`config.mk`:
```
export PLATFORM = ihp-sg13g2
export DESIGN_NAME = axis_shutdown_sequencer
export DESIGN_NICKNAME = d
export VERILOG_FILES = /design/src/rtl/axis_shutdown_sequencer.sv
export SDC_FILE = /design/constraint.sdc
export NUM_CORES = 1
export LEC_CHECK = 0
export ABC_AREA = 1
export BUFFER_PORTS_ARGS = -buffer_cell sg13g2_buf_2
export CAP_MARGIN = 20
export CORE_MARGIN = 20
export CORE_UTILIZATION = 40
export CTS_BUF_LIST = sg13g2_buf_4 sg13g2_buf_8 sg13g2_buf_16
export DETAILED_ROUTE_END_ITERATION = 7
export GPL_ROUTABILITY_DRIVEN = 0
export PLACE_DENSITY = 0.6
export REMOVE_ABC_BUFFERS = 1
export SYNTH_ARGS = -nofsm -noshare
export SYNTH_HDL_FRONTEND = slang
export SYNTH_SLANG_ARGS = --single-unit
```
`constraint.sdc`:
```
create_clock -name clk -period 1.4 [get_ports clk]
set_input_delay 0.28 -clock clk [delete_from_list [all_inputs] [get_ports clk]]
set_output_delay 0.28 -clock clk [all_outputs]
set_load 0.01 [all_outputs]
```
`src/rtl/axis_shutdown_sequencer.sv`:
```
// Shutdown sequencer for a chain of AXI-Stream gates: closes gates 0..N-1 in order,
// reopens them N-1..0, and bounds every acknowledge wait with an optional timeout.
module axis_shutdown_sequencer #(
    parameter int C_NUM_CHANNELS   = 4,
    parameter int C_TIMEOUT_CYCLES = 1024,
    parameter int C_IDX_WIDTH      = (C_NUM_CHANNELS > 1) ? $clog2(C_NUM_CHANNELS) : 1
) (
    input  logic                      clk,
    input  logic                      rst_n,
    input  logic                      stop_req,
    output logic [C_NUM_CHANNELS-1:0] shutdown_req,
    input  logic [C_NUM_CHANNELS-1:0] shutdown_ack,
    output logic                      running,
    output logic                      stopped,
    output logic                      busy,
    output logic                      timeout_flag,
    output logic [C_IDX_WIDTH-1:0]    timeout_channel,
    input  logic                      timeout_clr
);

    localparam int CNT_WIDTH = (C_TIMEOUT_CYCLES > 0) ? $clog2(C_TIMEOUT_CYCLES + 1) : 1;
    localparam logic TIMEOUT_EN = (C_TIMEOUT_CYCLES > 0);
    localparam logic [C_IDX_WIDTH-1:0] LAST_IDX = C_IDX_WIDTH'(C_NUM_CHANNELS - 1);
    localparam logic [CNT_WIDTH-1:0] CNT_FIRE =
        CNT_WIDTH'((C_TIMEOUT_CYCLES > 0) ? (C_TIMEOUT_CYCLES - 1) : 0);

    typedef enum logic [1:0] {
        S_RUNNING,
        S_STOPPING,
        S_STOPPED,
        S_STARTING
    } state_e;

    state_e                      state_q, state_d;
    logic [C_IDX_WIDTH-1:0]      idx_q, idx_d;
    logic [CNT_WIDTH-1:0]        cnt_q, cnt_d;
    logic [C_NUM_CHANNELS-1:0]   req_q, req_d;
    logic                        running_q, running_d;
    logic                        stopped_q, stopped_d;
    logic                        busy_q, busy_d;
    logic                        flag_q, flag_d;
    logic [C_IDX_WIDTH-1:0]      chan_q, chan_d;

    logic                        ackSel;
    logic                        ackMatch;
    logic                        waiting;
    logic                        fire;
    logic                        advance;
    logic [C_IDX_WIDTH-1:0]      idxInc;
    logic [C_IDX_WIDTH-1:0]      idxDec;

    always_comb begin
        state_d   = state_q;
        idx_d     = idx_q;
        cnt_d     = cnt_q;
        req_d     = req_q;
        flag_d    = flag_q;
        chan_d    = chan_q;
        idxInc    = idx_q + 1'b1;
        idxDec    = idx_q - 1'b1;
        ackSel    = shutdown_ack[idx_q];
        waiting   = (state_q == S_STOPPING) || (state_q == S_STARTING);
        ackMatch  = (state_q == S_STOPPING) ? ackSel : ~ackSel;
        // A matched ack on the firing cycle takes priority over the timeout.
        fire      = waiting && !ackMatch && TIMEOUT_EN && (cnt_q == CNT_FIRE);
        advance   = waiting && (ackMatch || fire);

        case (state_q)
            S_RUNNING: begin
                if (stop_req) begin
                    state_d  = S_STOPPING;
                    idx_d    = '0;
                    cnt_d    = '0;
                    req_d[0] = 1'b1;
                end
            end
            S_STOPPING: begin
                if (advance) begin
                    if (idx_q == LAST_IDX) begin
                        state_d = S_STOPPED;
                    end else begin
                        idx_d         = idxInc;
                        req_d[idxInc] = 1'b1;
                        cnt_d         = '0;
                    end
                end else if (cnt_q != {CNT_WIDTH{1'b1}}) begin
                    cnt_d = cnt_q + 1'b1;
                end
            end
            S_STOPPED: begin
                if (!stop_req) begin
                    state_d         = S_STARTING;
                    idx_d           = LAST_IDX;
                    cnt_d           = '0;
                    req_d[LAST_IDX] = 1'b0;
                end
            end
            S_STARTING: begin
                if (advance) begin
                    if (idx_q == '0) begin
                        state_d = S_RUNNING;
                    end else begin
                        idx_d         = idxDec;
                        req_d[idxDec] = 1'b0;
                        cnt_d         = '0;
                    end
                end else if (cnt_q != {CNT_WIDTH{1'b1}}) begin
                    cnt_d = cnt_q + 1'b1;
                end
            end
            default: begin
                state_d = S_RUNNING;
            end
        endcase

        // A new timeout beats a simultaneous clear; otherwise only the first one is recorded.
        if (fire && (!flag_q || timeout_clr)) begin
            flag_d = 1'b1;
            chan_d = idx_q;
        end else if (timeout_clr) begin
            flag_d = 1'b0;
            chan_d = '0;
        end

        running_d = (state_d == S_RUNNING);
        stopped_d = (state_d == S_STOPPED);
        busy_d    = (state_d == S_STOPPING) || (state_d == S_STARTING);
    end

    always_ff @(posedge clk or negedge rst_n) begin
        if (!rst_n) begin
            state_q   <= S_RUNNING;
            idx_q     <= '0;
            cnt_q     <= '0;
            req_q     <= '0;
            running_q <= 1'b1;
            stopped_q <= 1'b0;
            busy_q    <= 1'b0;
            flag_q    <= 1'b0;
            chan_q    <= '0;
        end else begin
            state_q   <= state_d;
            idx_q     <= idx_d;
            cnt_q     <= cnt_d;
            req_q     <= req_d;
            running_q <= running_d;
            stopped_q <= stopped_d;
            busy_q    <= busy_d;
            flag_q    <= flag_d;
            chan_q    <= chan_d;
        end
    end

    assign shutdown_req    = req_q;
    assign running         = running_q;
    assign stopped         = stopped_q;
    assign busy            = busy_q;
    assign timeout_flag    = flag_q;
    assign timeout_channel = chan_q;

endmodule

```
`ihp-sg13g2_excerpts/config.mk`:
```
# Excerpt of ihp-sg13g2/config.mk
# The design's config.mk overrides what is set with ?=.
export DONT_USE_CELLS += \
sg13g2_lgcp_1 \
sg13g2_sighold \
sg13g2_slgcp_1 \
sg13g2_dfrbp_2
export IO_PLACER_V ?= Metal2
export IO_PLACER_H ?= Metal3
export CORE_MARGIN ?= 17.5
export PLACE_DENSITY ?= 0.65
export MIN_ROUTING_LAYER    ?= Metal2
export MAX_ROUTING_LAYER    ?= Metal5
```
`ihp-sg13g2_excerpts/tech.lef`:
```
# Excerpt of ihp-sg13g2/lef/sg13g2_tech.lef
LAYER Metal1
  TYPE ROUTING ;
  DIRECTION HORIZONTAL ;
  PITCH 0.42 ;
  WIDTH 0.16 ;
END Metal1
LAYER Metal2
  TYPE ROUTING ;
  DIRECTION VERTICAL ;
  PITCH 0.48 ;
  WIDTH 0.20 ;
END Metal2
LAYER Metal3
  TYPE ROUTING ;
  DIRECTION HORIZONTAL ;
  PITCH 0.42 ;
  WIDTH 0.20 ;
END Metal3
LAYER Metal4
  TYPE ROUTING ;
  DIRECTION VERTICAL ;
  PITCH 0.48 ;
  WIDTH 0.20 ;
END Metal4
LAYER Metal5
  TYPE ROUTING ;
  DIRECTION HORIZONTAL ;
  PITCH 0.42 ;
  WIDTH 0.20 ;
END Metal5
# Excerpt of ihp-sg13g2/lef/sg13g2_stdcell.lef
SITE CoreSite
  CLASS CORE ;
  SIZE 0.48 BY 3.78 ;
END CoreSite
```
`ihp-sg13g2_excerpts/setRC.tcl`:
```
# Excerpt of ihp-sg13g2/setRC.tcl
# kohm/um and pF/um, for estimates until the routed wires are extracted.
set_layer_rc -layer Metal2 -resistance 2.53519E-03 -capacitance 1.69121E-04
set_layer_rc -layer Metal3 -resistance 1.54329E-03 -capacitance 1.82832E-04
set_layer_rc -layer Metal4 -resistance 6.31424E-04 -capacitance 1.66454E-04
set_layer_rc -layer Metal5 -resistance 6.84051E-04 -capacitance 8.57431E-05
set_wire_rc -signal -resistance 2.07259E-03 -capacitance 1.73072E-04
set_wire_rc -clock -resistance 2.48603E-03 -capacitance 1.44812E-04
```
`ihp-sg13g2_excerpts/cells.lib`:
```
/* Parts of the Liberty data used for synthesis and timing (excerpt, values as in the source). It
   holds, for a selection of cell families, the type with the most total area after synthesis (run
   1). It also covers part of the worst setup path after synthesis (run 1). Some of that path's arcs
   have their delay table, with only the index points near the path's slews and loads. Everything
   else is left out. */
/* ihp-sg13g2/lib/sg13g2_stdcell_typ_1p20V_25C.lib */
library (sg13g2_stdcell_typ_1p20V_25C) {
  delay_model : table_lookup;
  capacitive_load_unit (1,pf);
  leakage_power_unit : "1pW";
  time_unit : "1ns";
  voltage_unit : "1V";
  nom_temperature : 25;
  nom_voltage : 1.2;
  operating_conditions (sg13g2_stdcell_typ_1p20V_25C) {
    process : 1;
    temperature : 25;
    voltage : 1.2;
  }
  lu_table_template (TIMING_DELAY_7x7ds1) {
    variable_1 : input_net_transition;
    variable_2 : total_output_net_capacitance;
  }
  cell (sg13g2_dfrbpq_1) {
    area : 48.9888;
    cell_leakage_power : 510.516;
    pin (Q) {
      direction : "output";
      function : "IQ";
      timing () {
        related_pin : "CLK";
        timing_sense : non_unate;
        timing_type : rising_edge;
        cell_rise (TIMING_DELAY_7x7ds1) {
          index_1 ("0.0186, 0.0966");
          index_2 ("0.001, 0.0234, 0.039");
          values ( \
            "0.156312, 0.221556, 0.264872", \
            "0.193883, 0.259702, 0.303134" \
          );
        }
      }
    }
    pin (CLK) {
      direction : "input";
      capacitance : 0.00276968;
    }
    pin (D) {
      direction : "input";
      capacitance : 0.00141962;
    }
    pin (RESET_B) {
      direction : "input";
      capacitance : 0.00508666;
    }
    ff (IQ,IQN) {
      clear : "RESET_B'";
      clocked_on : "CLK";
      next_state : "D";
    }
  }
  cell (sg13g2_inv_1) {
    area : 5.4432;
    cell_leakage_power : 63.0032;
    pin (Y) {
      direction : "output";
      function : "!(A)";
    }
    pin (A) {
      direction : "input";
      capacitance : 0.00286745;
    }
  }
  cell (sg13g2_nand2_1) {
    area : 7.2576;
    cell_leakage_power : 81.2456;
    pin (Y) {
      direction : "output";
      function : "!(A*B)";
      timing () {
        related_pin : "A";
        timing_sense : negative_unate;
        timing_type : combinational;
        cell_rise (TIMING_DELAY_7x7ds1) {
          index_1 ("0.0186, 0.0966");
          index_2 ("0.001, 0.0234, 0.039");
          values ( \
            "0.022718, 0.0868603, 0.130096", \
            "0.0437056, 0.129513, 0.174291" \
          );
        }
        cell_fall (TIMING_DELAY_7x7ds1) {
          index_1 ("0.0186, 0.0966, 0.174");
          index_2 ("0.001, 0.0234");
          values ( \
            "0.0301493, 0.124142", \
            "0.0529312, 0.165599", \
            "0.0657727, 0.201198" \
          );
        }
      }
    }
    pin (A) {
      direction : "input";
      capacitance : 0.00288593;
    }
    pin (B) {
      direction : "input";
      capacitance : 0.00297812;
    }
  }
  cell (sg13g2_nand2_2) {
    area : 10.8864;
    pin (Y) {
      direction : "output";
      function : "!(A*B)";
      timing () {
        related_pin : "B";
        timing_sense : negative_unate;
        timing_type : combinational;
        cell_fall (TIMING_DELAY_7x7ds1) {
          index_1 ("0.0186, 0.0966");
          index_2 ("0.001, 0.0468, 0.078");
          values ( \
            "0.0335398, 0.133185, 0.199677", \
            "0.0573555, 0.170153, 0.237361" \
          );
        }
      }
    }
    pin (A) {
      direction : "input";
      capacitance : 0.00559162;
    }
    pin (B) {
      direction : "input";
      capacitance : 0.00571313;
    }
  }
  cell (sg13g2_nor2_2) {
    area : 10.8864;
    pin (Y) {
      direction : "output";
      function : "!(A+B)";
      timing () {
        related_pin : "A";
        timing_sense : negative_unate;
        timing_type : combinational;
        cell_rise (TIMING_DELAY_7x7ds1) {
          index_1 ("0.0186, 0.0966, 0.174");
          index_2 ("0.001, 0.0234");
          values ( \
            "0.0393946, 0.106203", \
            "0.0627281, 0.136898", \
            "0.0745904, 0.16073" \
          );
        }
      }
    }
    pin (A) {
      direction : "input";
      capacitance : 0.00580332;
    }
    pin (B) {
      direction : "input";
      capacitance : 0.00560432;
    }
  }
}
```
Word-level counts from Yosys, hierarchy flattened
Cells that the tools add are included.
W data, S select, Z words.
{"block": "totals", "elab_cells": 106, "output_inout_bits": 10, "reg_bits": 25, "input_bits": 8}
{"block": "op_classes", "n_eq_ne": 17, "order_cmp": 5, "bitwise_logic": 4, "muxes": 42, "addsub": 3, "n_reduce_logical": 24}
{"op": "$mux W11", "count": 7}
{"op": "$pmux W11 S4", "count": 1}
{"op": "$mux W2", "count": 14}
{"op": "$reduce_and A6 Y1", "count": 3}
{"op": "$mux W4", "count": 4}
{"op": "$pmux W2 S4", "count": 2}
{"op": "$ne A2 B2 Y1 const B", "count": 6}
{"op": "$add A11 B1 Y11 const B", "count": 1}
{"op": "$eq A11 B10 Y1 const B", "count": 1}
{"op": "$ne A11 B11 Y1 const B", "count": 1}
{"op": "$eq A2 B2 Y1 const B", "count": 5}
{"op": "$lt A2 B3 Y1 const B", "count": 3}
{"op": "$mux W1", "count": 8}
{"op": "$logic_and A1 B1 Y1", "count": 6}
{"op": "$logic_not A2 Y1", "count": 3}
{"op": "$ne A3 B3 Y1 const B", "count": 2}
{"op": "$pmux W1 S3", "count": 2}
{"op": "$reduce_bool A3 Y1", "count": 2}
{"op": "$reduce_and A5 Y1", "count": 1}
{"op": "$and A4 B4 Y4", "count": 1}
{"op": "$demux W1 S2", "count": 2}
{"op": "$eq A2 B1 Y1 const B", "count": 2}
{"op": "$ge A2 B1 Y1 const B", "count": 2}
{"op": "$logic_or A1 B1 Y1", "count": 4}
{"op": "other kinds (10)", "count": 12}

Depth between registers and ports, before layout
Gate-level depths: netlist (run 1).
{"block": "logic_depth", "ltp_word": 13, "ltp_mapped": 18, "depth_no_buf": 18}

Worst setup path after synthesis (run 1)
OpenSTA, ideal clock, no wires.
{"block": "synth_timing", "path_kind": "reg-to-reg", "startpoint": "reg cnt_q[0]", "endpoint": "reg cnt_q[1]", "arrival_ns": 1.283, "setup_slack_ns": -0.001, "required_time_ns": 1.282, "setup_ns": 0.118, "path_stages_with_launch": 13, "path_cell_list": "dfrbpq_1 > nand3_1 > nor3_2 > nand4_1 > nor3_2 > nand2_2 > nand2b_1 > nand2_1 > nor2_2 > nand2_2 > nand2_2 > nand2_1 > nand2_1"}
{"block": "synth_via", "elab_chain_len": 6, "elab_cells_between_ends": 13, "classes_between": "add/sub: 1; eq/ne: 4; mux: 4; reduce/logical: 4"}
{"element": "from (decl)", "line": "36", "rtl": "logic [CNT_WIDTH-1:0] cnt_q, cnt_d;"}
{"element": "from (signal assigned)", "line": "144", "rtl": "cnt_q <= cnt_d;"}
{"element": "branches (longest 6 deep; another with $add A11 B1 Y11)"}
Parallel ways; which one is timed is not known.
A chain may end at the register's enable or synchronous reset.

Worst setup path in the final report (run 1)
{"block": "layout_timing", "startpoint": "reg cnt_q[0]", "endpoint": "reg cnt_q[6]"}
Same word-level chain as after synthesis.

The excerpt's cells in the synthesized netlist (run 1)
{"cell": "dfrbpq_1", "count": 24, "area_um2": 1175.7}
{"cell": "nand2_1", "count": 42, "area_um2": 304.8}
{"cell": "inv_1", "count": 31, "area_um2": 168.7}
{"cell": "nand2_2", "count": 8, "area_um2": 87.1}
{"cell": "nor2_2", "count": 6, "area_um2": 65.3}
{"cell": "types not in the excerpt (16)", "count": 78, "area_um2": 725.7}
{"cell": "total", "count": 189, "area_um2": 2527.4}

Cell delays on the worst setup path before layout (run 1)
OpenSTA, ideal clock, no wires.
{"block": "synth_launch", "path_kind": "reg-to-reg", "launch_clk_at_ns": 0.0000}
{"cell": "dfrbpq_1", "pins": "CLK->Q", "edges": "rise->rise", "input_transition_ns": 0.0000, "fanout": 4, "output_load_pF": 0.0122, "arc_delay_ns": 0.1799, "t_out_ns": 0.1799}
{"cell": "nand3_1", "pins": "C->Y", "edges": "rise->fall", "input_transition_ns": 0.0602, "fanout": 4, "output_load_pF": 0.0140, "arc_delay_ns": 0.1511, "t_out_ns": 0.3310}
{"cell": "nor3_2", "pins": "C->Y", "edges": "fall->rise", "input_transition_ns": 0.1392, "fanout": 2, "output_load_pF": 0.0058, "arc_delay_ns": 0.1008, "t_out_ns": 0.4318}
{"cell": "nand4_1", "pins": "A->Y", "edges": "rise->fall", "input_transition_ns": 0.0908, "fanout": 4, "output_load_pF": 0.0140, "arc_delay_ns": 0.1891, "t_out_ns": 0.6209}
{"cell": "nor3_2", "pins": "C->Y", "edges": "fall->rise", "input_transition_ns": 0.1910, "fanout": 3, "output_load_pF": 0.0114, "arc_delay_ns": 0.1390, "t_out_ns": 0.7599}
{"cell": "nand2_2", "pins": "A->Y", "edges": "rise->fall", "input_transition_ns": 0.1298, "fanout": 4, "output_load_pF": 0.0141, "arc_delay_ns": 0.0913, "t_out_ns": 0.8512}
{"cell": "nand2b_1", "pins": "B->Y", "edges": "fall->rise", "input_transition_ns": 0.0712, "fanout": 2, "output_load_pF": 0.0058, "arc_delay_ns": 0.0602, "t_out_ns": 0.9114}
{"cell": "nand2_1", "pins": "A->Y", "edges": "rise->fall", "input_transition_ns": 0.0481, "fanout": 1, "output_load_pF": 0.0058, "arc_delay_ns": 0.0606, "t_out_ns": 0.9721}
{"cell": "nor2_2", "pins": "A->Y", "edges": "fall->rise", "input_transition_ns": 0.0640, "fanout": 3, "output_load_pF": 0.0118, "arc_delay_ns": 0.0872, "t_out_ns": 1.0593}
{"cell": "nand2_2", "pins": "B->Y", "edges": "rise->fall", "input_transition_ns": 0.0695, "fanout": 2, "output_load_pF": 0.0083, "arc_delay_ns": 0.0664, "t_out_ns": 1.1257}
{"cell": "nand2_2", "pins": "A->Y", "edges": "fall->rise", "input_transition_ns": 0.0418, "fanout": 10, "output_load_pF": 0.0293, "arc_delay_ns": 0.0713, "t_out_ns": 1.1970}
{"cell": "nand2_1", "pins": "A->Y", "edges": "rise->fall", "input_transition_ns": 0.0783, "fanout": 1, "output_load_pF": 0.0028, "arc_delay_ns": 0.0565, "t_out_ns": 1.2535}
{"cell": "nand2_1", "pins": "A->Y", "edges": "fall->rise", "input_transition_ns": 0.0402, "fanout": 1, "output_load_pF": 0.0014, "arc_delay_ns": 0.0298, "t_out_ns": 1.2833}
{"block": "synth_path_end", "arrival_ns": 1.2833, "required_time_ns": 1.2819, "setup_slack_ns": -0.0014}

==> flow_summary_export.csv, run 1 <==
group,metric,value,unit
power_and_ir_drop,p_leak,185.0,nW
flow_run,max_cap_viol_count,0,
cts,cts_root_buf,"buf_4",
routing,wirelength,5048,um
die,fp-row-count,20,
timing,min_period_over_period,105.3,%
yosys,ys_seq_elements,24,
global_routing,antenna_found_initial,0,
routing,drc,0,
layout,multi_input_area,1252,um^2
timing,rsz0062_at_grt,"true",
worst_setup_path,r2r_start,"cnt_q[0]$_DFFE_PN0P_",
routing,via_count,1396,
cts,numCtsBuffers,5,
yosys,yosysWarningCount,1,
die,core,5988,um^2
routing,routedWlPerCell,19.57,um
timing,finClkSkew,0.002453,ns
hold_path,hp-class,"primary input to flop",
outcome,violations,"setup timing",
worst_setup_path,path_class,"flop to flop",
timing,fin_tns_setup,-0.7334,ns
routing,drt_iter0_markers,105,
place,portBuffers,17,
yosys,syn_inst,189,
global_routing,grt_pass1_vias,1479,
cts,worstSkewPairLatency,0.19,ns
die,start_util,42.21,%
routing,metal4_length,66,um
routing,wl_metal2,2664,um
worst_setup_path,cp-end-kind,"flop",
die,die_w,119.5,um
timing,slew_violations,0,
timing,slew-limit-headroom,89.86,%
layout,n_antenna_cell,0,
die,taps,0,
yosys,ys_seq_area_share,46.52,%
place,dp_hpwl,3776,um
timing,hold_ws,0.2358,ns
cts,clock_sinks,24,
cts,cts_tree,"done",
die,io_pins,18,
timing,fin_ws,-0.07477,ns
power_and_ir_drop,irDropWorstVdd,0.008051,V
cts,htree_levels,2,
layout,drive_gt1_share,29.07,%
cts,ctsHoldBuffers,0,
global_routing,track_usage,5.318,%
routing,top_layer,"Metal5",
timing,setup_viol,16,
worst_setup_path,cp.arrival,1.55,ns
die,die-area,14280,um^2
worst_setup_path,crit_start,"cnt_q[0]$_DFFE_PN0P_",
yosys,synth.distinct_cells,21,
die,die_y,119.5,um
power_and_ir_drop,total_power,3.020,mW
timing,hold_viol_final,0,
cts,cts.clk_slew.worst_paths,0.05,ns
layout,final_util,54.09,%
layout,num-fill-cells,363,
yosys,syn_area_per_cell,13.37,um^2
yosys,synth_area,2527,um^2
outcome,status,"complete, but fails checks",
routing,drtPass1Iterations,4,
timing,worst_pin_slew,0.2543,ns
global_routing,grt_pass1_wl,8503,um
timing,period_needed,1.475,ns
cts,cts.path.max_buffers,2,
timing,drv_fanout,0,
layout,register_area,1179,um^2
global_routing,grt_max_degree,9,
worst_setup_path,worstPathRequired,1.48,ns
routing,postRouteAntennaNets,0,
timing,fmax,678.1,MHz
layout,synthToLayoutAreaGrowth,28.14,%
place,place_worst_setup_slack,-0.1876,ns
hold_path,holdCritStartpoint,"timeout_clr",
worst_setup_path,start_kind,"flop",
global_routing,grt_overflow,0,
routing,vias_per_cell,5.411,
power_and_ir_drop,p_per_area,932.4,nW/um^2
routing,dr_wl_metal3,2296,um
worst_setup_path,crit_path_max_fanout,8,
layout,nets,268,
-- metal layers --
layer,vias to the layer above,GRT usage (%)
Metal1,756,-
Metal4,4,0
Metal5,-,0
Metal2,614,13.43
Metal3,22,8.477
-- final timing paths --
path                                                   to  slack, ns  cells past startpoint
min in group asynchronous            cnt_q[5]$_DFFE_PN0P_       0.29                      1
min                              timeout_flag$_DFFE_PN0P_       0.24                      2
max reg2reg                          cnt_q[6]$_DFFE_PN0P_      -0.07                     14
min reg2reg                          cnt_q[8]$_DFFE_PN0P_       0.29                      2
max                                  cnt_q[6]$_DFFE_PN0P_      -0.07                     14
max in group asynchronous  timeout_channel[1]$_DFFE_PN0P_       0.80                      2
-- where the power goes --
part           switching [mW]  internal, mW
Clock                   0.151         0.132
Combinational           0.881         0.668
Sequential             0.0587          1.13
-- cell families (layout without fill, tap and decap cells) --
family          after synthesis  after routing  share of synthesized area, %
simple gates                105            105                         35.46
xor+xnor                      1              1                        0.5743
buf+inv                      34            103                         7.681
flops                        24             24                         46.52
compound gates               25             25                         9.760
-- worst max-delay path: stages, from the launching register on --
cell and delay, ns:
dfrbpq_1 0.19, nand3_1 0.12, nor3_2 0.10, nand4_1 0.15, nor3_2 0.13, buf_2 0.12, nor2_2 0.04, nor2_2 0.07
nor2_2 0.07, nor2_2 0.07, nand2_2 0.06, nand2_2 0.05, buf_8 0.10, nand2_2 0.05, nand2_2 0.03
-- what timing repair did --
item / in CTS / in global routing
setup endpoints to repair: 15 / 21
setup buffers: 12 / 2
pin swaps: 2 / 2
resized for setup: 23 / 7
-- Yosys cell counts (all sizes together) --
| cell | number | area share (%) |
|---|---|---|
| nor2 | 24 | 7.8 |
| nand3b | 1 | 0.50 |
| a21oi | 8 | 2.9 |
| inv | 32 | 7.0 |
| a221oi | 1 | 0.57 |
| a22oi | 2 | 0.86 |
| o21ai | 11 | 3.9 |
| nor2b | 3 | 1.1 |
| nor3 | 6 | 3.0 |
| buf | 2 | 0.72 |
| dfrbpq | 24 | 47 |
| a21o | 3 | 1.5 |
| nand3 | 15 | 5.4 |
| nand2 | 50 | 16 |
| nand4 | 1 | 0.43 |
| nand2b | 5 | 1.8 |
| xnor2 | 1 | 0.57 |
-- state kept, by name, indices dropped and copies added, names as in the netlist --
signal and cells:
timeout_channel 2, running 1, idx_q 2, shutdown_req 4, timeout_flag 1, stopped 1, state_q 2, cnt_q 11
-- placed cells by master, fill, tap and decap left out, drive strengths merged --
cell and n:
nor3 6, nand3b 1, xnor2 1, nand3 15, inv 32, buf 71
a22oi 2, nand4 1, a21o 3, o21ai 11, nor2b 3, nand2 50
a221oi 1, a21oi 8, nor2 24, dfrbpq 24, nand2b 5
-- final cells by class --
type | instances | area share, %
flip-flops and latches | 24 | 36.41
clock buffers | 5 | 2.241
repair buffers | 66 | 17.14
inverters | 32 | 5.546
multi-input cells | 131 | 38.66
-- stage by stage --
stage | area (um^2) | instances
2_1_floorplan | 2509 | 187
3_3_place_gp | 2974 | 242
4_1_cts | 3219 | 259
6_report | 3239 | 258
3_5_place_dp | 2974 | 242
5_1_grt | 3239 | 258
No activity file was read; power rests on OpenSTA's default activity.
==> inputs of run 2 (changes only) <==
--- a/config.mk
+++ b/config.mk
@@ -6,14 +6,14 @@
 export NUM_CORES = 1
 export LEC_CHECK = 0
 export ABC_AREA = 1
-export BUFFER_PORTS_ARGS = -buffer_cell sg13g2_buf_2
+export BUFFER_PORTS_ARGS = -buffer_cell sg13g2_buf_4
 export CAP_MARGIN = 20
 export CORE_MARGIN = 20
-export CORE_UTILIZATION = 40
+export CORE_UTILIZATION = 52
 export CTS_BUF_LIST = sg13g2_buf_4 sg13g2_buf_8 sg13g2_buf_16
 export DETAILED_ROUTE_END_ITERATION = 7
 export GPL_ROUTABILITY_DRIVEN = 0
-export PLACE_DENSITY = 0.6
+export PLACE_DENSITY = 0.76
 export REMOVE_ABC_BUFFERS = 1
 export SYNTH_ARGS = -nofsm -noshare
 export SYNTH_HDL_FRONTEND = slang
==> run 2 against run 1 <==
Against the previous run: the flow still finishes with violations (setup timing); power fell by 4.6%; worst hold slack improved by 0.011 ns; flip-flop and latch count did not move; non-clock buffer count rose by 4; sequential share of layout area fell by 0.57 points; utilization rose by 20 points; critical path type unchanged; highest routed layer is now Metal4.
==> flow_summary_export.csv, run 2 (same netlist as run 1, synthesis figures left out) <==
group,metric,value,unit
flow_run,max_cap_viol_count,0,
global_routing,grt_pass1_wl,7898,um
power_and_ir_drop,p_per_area,874.4,nW/um^2
power_and_ir_drop,total_power,2.881,mW
place,dp_hpwl,3634,um
layout,synthToLayoutAreaGrowth,30.37,%
timing,fin_ws,-0.1134,ns
cts,cts_tree,"done",
die,die_w,109.7,um
worst_setup_path,path_class,"flop to flop",
timing,finClkSkew,0.002275,ns
cts,worstSkewPairLatency,0.19,ns
outcome,violations,"setup timing",
routing,routedWlPerCell,18.38,um
die,taps,0,
worst_setup_path,worstPathRequired,1.48,ns
routing,drtPass1Iterations,4,
worst_setup_path,crit_path_frequent_cell,"nor2_2",
cts,htree_levels,2,
power_and_ir_drop,p_leak,91.38,nW
worst_setup_path,slowest_delay,0.20,ns
worst_setup_path,start_kind,"flop",
die,start_util,56.90,%
outcome,status,"complete, but fails checks",
cts,numCtsBuffers,5,
global_routing,track_usage,5.749,%
layout,drive_gt1_share,22.90,%
layout,n_antenna_cell,0,
routing,drt_iter0_markers,109,
layout,layout_commonest_cell,"buf_1",
timing,fmax,660.8,MHz
die,die_y,109.7,um
worst_setup_path,slowest_stage,"dfrbpq_2",
hold_path,hp-class,"primary input to flop",
place,portBuffers,17,
layout,mostFrequentLayoutCells,"buf_1, nand2_1, inv_1",
worst_setup_path,cp-end-kind,"flop",
worst_setup_path,path_cells,"nand3_1 > nor3_2 > nand4_1 > nor3_2 > buf_2 > nor2_2 > nor2_2 > nor2_2 > nor2_2 > nand2_2 > nand2_2 > buf_8 > nand2_1 > nand2_1",
routing,via_count,1424,
worst_setup_path,path_buf_inv,2,
worst_setup_path,critPathTopFamily,"simple AND/OR/NAND/NOR gates",
global_routing,antenna_found_initial,0,
layout,nets,272,
routing,postRouteAntennaNets,0,
die,core,4442,um^2
cts,cts.clk_slew.worst_paths,0.04,ns
timing,hold_viol_final,0,
routing,vias_per_cell,5.435,
timing,drv_fanout,0,
layout,largest_reg_flops,11,
timing,slew_violations,0,
timing,rsz0062_at_grt,"true",
global_routing,grt_max_degree,9,
global_routing,grt_overflow,0,
die,io_pins,18,
timing,worst_pin_slew,0.2261,ns
layout,top_register,"cnt_q",
timing,fin_tns_setup,-1.463,ns
worst_setup_path,crit_path_max_fanout,8,
cts,cts_root_buf,"buf_4",
die,fp-row-count,17,
timing,min_period_over_period,108.1,%
timing,setup_viol,17,
die,die-area,12040,um^2
layout,final_util,74.18,%
layout,num-fill-cells,215,
routing,wirelength,4815,um
cts,cts.path.max_buffers,2,
cts,clock_sinks,24,
power_and_ir_drop,irDropWorstVdd,0.01818,V
global_routing,grt_pass1_vias,1397,
worst_setup_path,cp.arrival,1.59,ns
routing,drc,0,
timing,period_needed,1.513,ns
cts,ctsHoldBuffers,0,
timing,slew-limit-headroom,90.98,%
## run 2: cell count changes in the layout (fill, tap and decap cells not counted), sizes merged
| cell | previous run | this run |
|---|---|---|
| buf | 71 | 75 |
## run 2: worst reg2reg max path: cells and delay by family, from the launching register on
family                 cells  stage delay, ns
AND/OR/NAND/NOR           12            1.02
flip-flops                 1            0.20
buffers and inverters      2            0.21
## run 2: metal layers
| metal | vias to the layer above | part of all wire [%] | track usage, % | wire (um) |
|---|---|---|---|---|
| Metal1 | 765 | - | - | - |
| Metal4 | 0 | 2.6 | 0 | 127 |
| Metal3 | 26 | 41 | 8.632 | 1952 |
| Metal2 | 633 | 57 | 15.21 | 2736 |
| Metal5 | - | 0 | 0 | 0 |
## run 2: power breakdown
part / total [mW] / internal, mW / switching, mW
clock network: 0.274 / 0.132 / 0.142
logic: 1.42 / 0.628 / 0.792
registers: 1.19 / 1.13 / 0.0576
## run 2: final timing paths
check / startpoint / endpoint / slack (ns) / cells past startpoint
worst min-delay path: timeout_clr / timeout_flag$_DFFE_PN0P_ / 0.25 / 2
worst min register to register: cnt_q[3]$_DFFE_PN0P_ / cnt_q[3]$_DFFE_PN0P_ / 0.30 / 2
worst max-delay path: cnt_q[0]$_DFFE_PN0P_ / cnt_q[7]$_DFFE_PN0P_ / -0.11 / 14
worst max register to register: cnt_q[0]$_DFFE_PN0P_ / cnt_q[7]$_DFFE_PN0P_ / -0.11 / 14
max in group asynchronous: rst_n / state_q[1]$_DFF_PN0_ / 0.82 / 2
min in group asynchronous: rst_n / cnt_q[9]$_DFFE_PN0P_ / 0.28 / 1
## run 2: per-stage QoR
step                hold slack [ns]  cells  area, um^2  worst slack, ns
floorplan                    0.2644    187        2509        -0.002711
global placement             0.2761    243        3074         -0.09502
detailed placement           0.2835    243        3074          -0.2114
CTS                          0.2396    260        3237         -0.06835
global route                 0.2383    262        3295          -0.2456
finish                       0.2471    262        3295          -0.1134
## run 2: what timing repair did
action / 4_1_cts / 5_1_grt
endpoints found under the setup margin: 14 / 22
hold endpoints to repair: 0 / 0
pin swaps: 0 / 11
setup buffers: 12 / 5
gates resized for setup: 1 / 14
## run 2: cell type report
cell class | instances | area (um^2) | share of cell area [%]
timing repair buffer | 70 | 669.5 | 20.32
clock buffer | 5 | 72.58 | 2.203
inverter | 32 | 181.4 | 5.507
multi-input combinational | 131 | 1190 | 36.12
sequential | 24 | 1181 | 35.85
==> inputs of run 3 (changes only) <==
--- a/config.mk
+++ b/config.mk
@@ -8,6 +8,7 @@
 export ABC_AREA = 1
 export BUFFER_PORTS_ARGS = -buffer_cell sg13g2_buf_4
 export CAP_MARGIN = 20
+export CORE_ASPECT_RATIO = 1.25
 export CORE_MARGIN = 20
 export CORE_UTILIZATION = 52
 export CTS_BUF_LIST = sg13g2_buf_4 sg13g2_buf_8 sg13g2_buf_16
@@ -15,6 +16,7 @@
 export GPL_ROUTABILITY_DRIVEN = 0
 export PLACE_DENSITY = 0.76
 export REMOVE_ABC_BUFFERS = 1
+export SLEW_MARGIN = 20
 export SYNTH_ARGS = -nofsm -noshare
 export SYNTH_HDL_FRONTEND = slang
 export SYNTH_SLANG_ARGS = --single-unit
==> run 3 against run 2 <==
Against the previous run: the run still ends with setup timing unresolved; global-route usage grew 0.32 points; utilization down 0.42 points; clock-buffer cell count stayed put; critical endpoint is now shutdown_req[1]$_DFFE_PN0P_; sequential power about the same; first-iteration DRC count grew 10%; sequential share of layout area about the same; power grew 1.5%; combinational power is 3% higher; wire length grew 2.2%; clock skew fell by 0.0016 ns.
==> flow_summary_export.csv, run 3 (same netlist as run 1, synthesis figures left out) <==
group,metric,value,unit
layout,mostFrequentLayoutCells,"buf_1, inv_1, nand2_1, nand2_2, dfrbpq_1",
place,place_area,3055,um^2
die,core,4447,um^2
worst_setup_path,path_depth,11,
layout,multi_input_area,1234,um^2
outcome,violations,"setup timing",
layout,top_register,"cnt_q",
hold_path,hp-class,"primary input to flop",
routing,wirelength,4920,um
timing,slew_violations,0,
worst_setup_path,critPathTopFamily,"simple AND/OR/NAND/NOR gates",
global_routing,grt_pass1_wl,8337,um
cts,htree_levels,2,
layout,layout_commonest_cell,"buf_1",
routing,top_layer,"Metal4",
worst_setup_path,cp.arrival,1.55,ns
layout,design_area,3280,um^2
cts,clock_sinks,24,
cts,numCtsBuffers,5,
place,place_worst_setup_slack,-0.1462,ns
power_and_ir_drop,power_frac_seq,40.7,%
cts,cts.path.max_buffers,2,
hold_path,holdCritStartpoint,"timeout_clr",
timing,min_period_over_period,105.8,%
global_routing,antenna_found_initial,0,
cts,worstSkewPairLatency,0.19,ns
timing,fin_ws,-0.08182,ns
worst_setup_path,slowest_delay,0.19,ns
die,fp-row-count,19,
flow_run,max_cap_viol_count,0,
power_and_ir_drop,switchingPower,1.029,mW
layout,num-fill-cells,202,
global_routing,grt_overflow,0,
routing,drt_iter0_markers,120,
timing,period_needed,1.482,ns
routing,routedWlPerCell,19.29,um
layout,nets,265,
worst_setup_path,r2r_slack,-0.08,ns
die,die_w,102.4,um
hold_path,min_to,"timeout_flag$_DFFE_PN0P_",
timing,drv_fanout,0,
layout,synthToLayoutAreaGrowth,29.79,%
power_and_ir_drop,switching_share,35.19,%
layout,drive_gt1_share,25.49,%
cts,ctsHoldBuffers,0,
power_and_ir_drop,p_clk_share,9.4,%
power_and_ir_drop,irDropWorstVdd,0.02152,V
layout,largest_reg_flops,11,
worst_setup_path,worstPathRequired,1.47,ns
timing,slew-limit-headroom,89.07,%
global_routing,grt_pass1_vias,1440,
cts,cts_root_buf,"buf_4",
place,portBuffers,17,
timing,rsz0062_at_grt,"true",
timing,setup_viol,13,
die,taps,0,
routing,drc,0,
die,die_y,117.9,um
routing,wl_metal2,3001,um
outcome,status,"complete, but fails checks",
global_routing,grt_max_degree,9,
power_and_ir_drop,p_leak,96.21,nW
cts,cts_tree,"done",
power_and_ir_drop,comb_power_share,49.9,%
die,start_util,56.83,%
timing,worst_pin_slew,0.2742,ns
worst_setup_path,path_cells,"nand3_1 > nor3_2 > nand4_1 > nor3_2 > nand2_2 > nand2b_2 > inv_2 > nor3_2 > nand3_1 > nor2_1 > a21oi_1",
worst_setup_path,r2r_cells,11,
worst_setup_path,cp-end-kind,"flop",
routing,dr_wl_metal3,1617,um
hold_path,hold-path-cell-count,2,
worst_setup_path,start_kind,"flop",
routing,drtPass1Iterations,4,
routing,postRouteAntennaNets,0,
power_and_ir_drop,p_per_area,891.6,nW/um^2
worst_setup_path,r2r_start,"cnt_q[0]$_DFFE_PN0P_",
layout,n_antenna_cell,0,
worst_setup_path,rr_endpoint,"shutdown_req[1]$_DFFE_PN0P_",
timing,hold_ws,0.2456,ns
place,dp_hpwl,3817,um
routing,vias_per_cell,5.510,
routing,via_count,1405,
routing,metal4_length,302,um
worst_setup_path,crit_path_max_fanout,4,
global_routing,track_usage,6.066,%
die,io_pins,18,
worst_setup_path,slowest_stage,"dfrbpq_1",
power_and_ir_drop,p_int,1.896,mW
die,die-area,12070,um^2
worst_setup_path,path_class,"flop to flop",
cts,cts.clk_slew.worst_paths,0.04,ns
layout,register_area,1178,um^2
worst_setup_path,crit_path_frequent_cell,"nor3_2",
timing,fmax,674.8,MHz
timing,hold_viol_final,0,
worst_setup_path,path_buf_inv,1,
timing,finClkSkew,0.0006732,ns
-- run 3: cell types whose count changed in the layout (fill, tap and decap cells not counted), moves of 3 or more --
cell and change:
nand2_1 -13, nand2_2 +13, inv_2 -3, buf_1 -5
-- run 3: what timing repair did --
action                                 in CTS  in global routing
setup buffers                              15                  3
endpoints found under the hold margin       0                  0
setup endpoints to repair                  15                 22
resized for setup                          12                 14
pin swaps                                   2                  6
-- run 3: how the worst max path moves through the flow --
stage / endpoint / slack, ns / startpoint
floorplan: shutdown_req[1]$_DFFE_PN0P_ / -0.003 / cnt_q[0]$_DFFE_PN0P_
global placement: cnt_q[5]$_DFFE_PN0P_ / -0.09 / shutdown_ack[0]
detailed placement: cnt_q[0]$_DFFE_PN0P_ / -0.15 / shutdown_ack[3]
CTS: cnt_q[0]$_DFFE_PN0P_ / -0.07 / cnt_q[0]$_DFFE_PN0P_
global route: shutdown_req[2]$_DFFE_PN0P_ / -0.22 / cnt_q[0]$_DFFE_PN0P_
finish: shutdown_req[1]$_DFFE_PN0P_ / -0.08 / cnt_q[0]$_DFFE_PN0P_
-- run 3: area by class of cell --
type	count	share of cell area, %
sequential	24	35.90
multi-input combinational	131	37.61
timing repair buffer	63	18.75
clock buffer	5	2.212
inverter	32	5.531
-- run 3: routing by layer --
layer | track usage [%] | vias up
Metal4 | 0.3622 | 0
Metal1 | - | 749
Metal3 | 7.628 | 55
Metal2 | 17.75 | 601
Metal5 | 0 | -
-- run 3: through the flow --
stage	TNS [ns]	instances	total power [mW]	utilization [%]
2_1_floorplan	-0.01785	187	1.928	-
3_3_place_gp	-0.9339	242	2.446	68.71
3_5_place_dp	-1.739	242	2.489	68.71
4_1_cts	-0.7480	262	2.900	73.81
5_1_grt	-3.432	255	3.132	73.77
6_report	-0.8893	255	2.925	73.77
-- run 3: power groups by stage --
stage / clock network [mW] / logic, mW / registers (mW)
finish: 0.275 / 1.46 / 1.19
global route: 0.300 / 1.63 / 1.21
CTS: 0.279 / 1.43 / 1.19
detailed placement: 0 / 1.29 / 1.20
global placement: 0 / 1.25 / 1.19
floorplan: 0 / 0.706 / 1.22
-- run 3: worst reg2reg max path, stage by stage, from the launching register on --
cell	delay [ns]
dfrbpq_1	0.19
nand3_1	0.12
nor3_2	0.10
nand4_1	0.16
nor3_2	0.17
nand2_2	0.11
nand2b_2	0.07
inv_2	0.04
nor3_2	0.08
nand3_1	0.18
nor2_1	0.09
a21oi_1	0.05
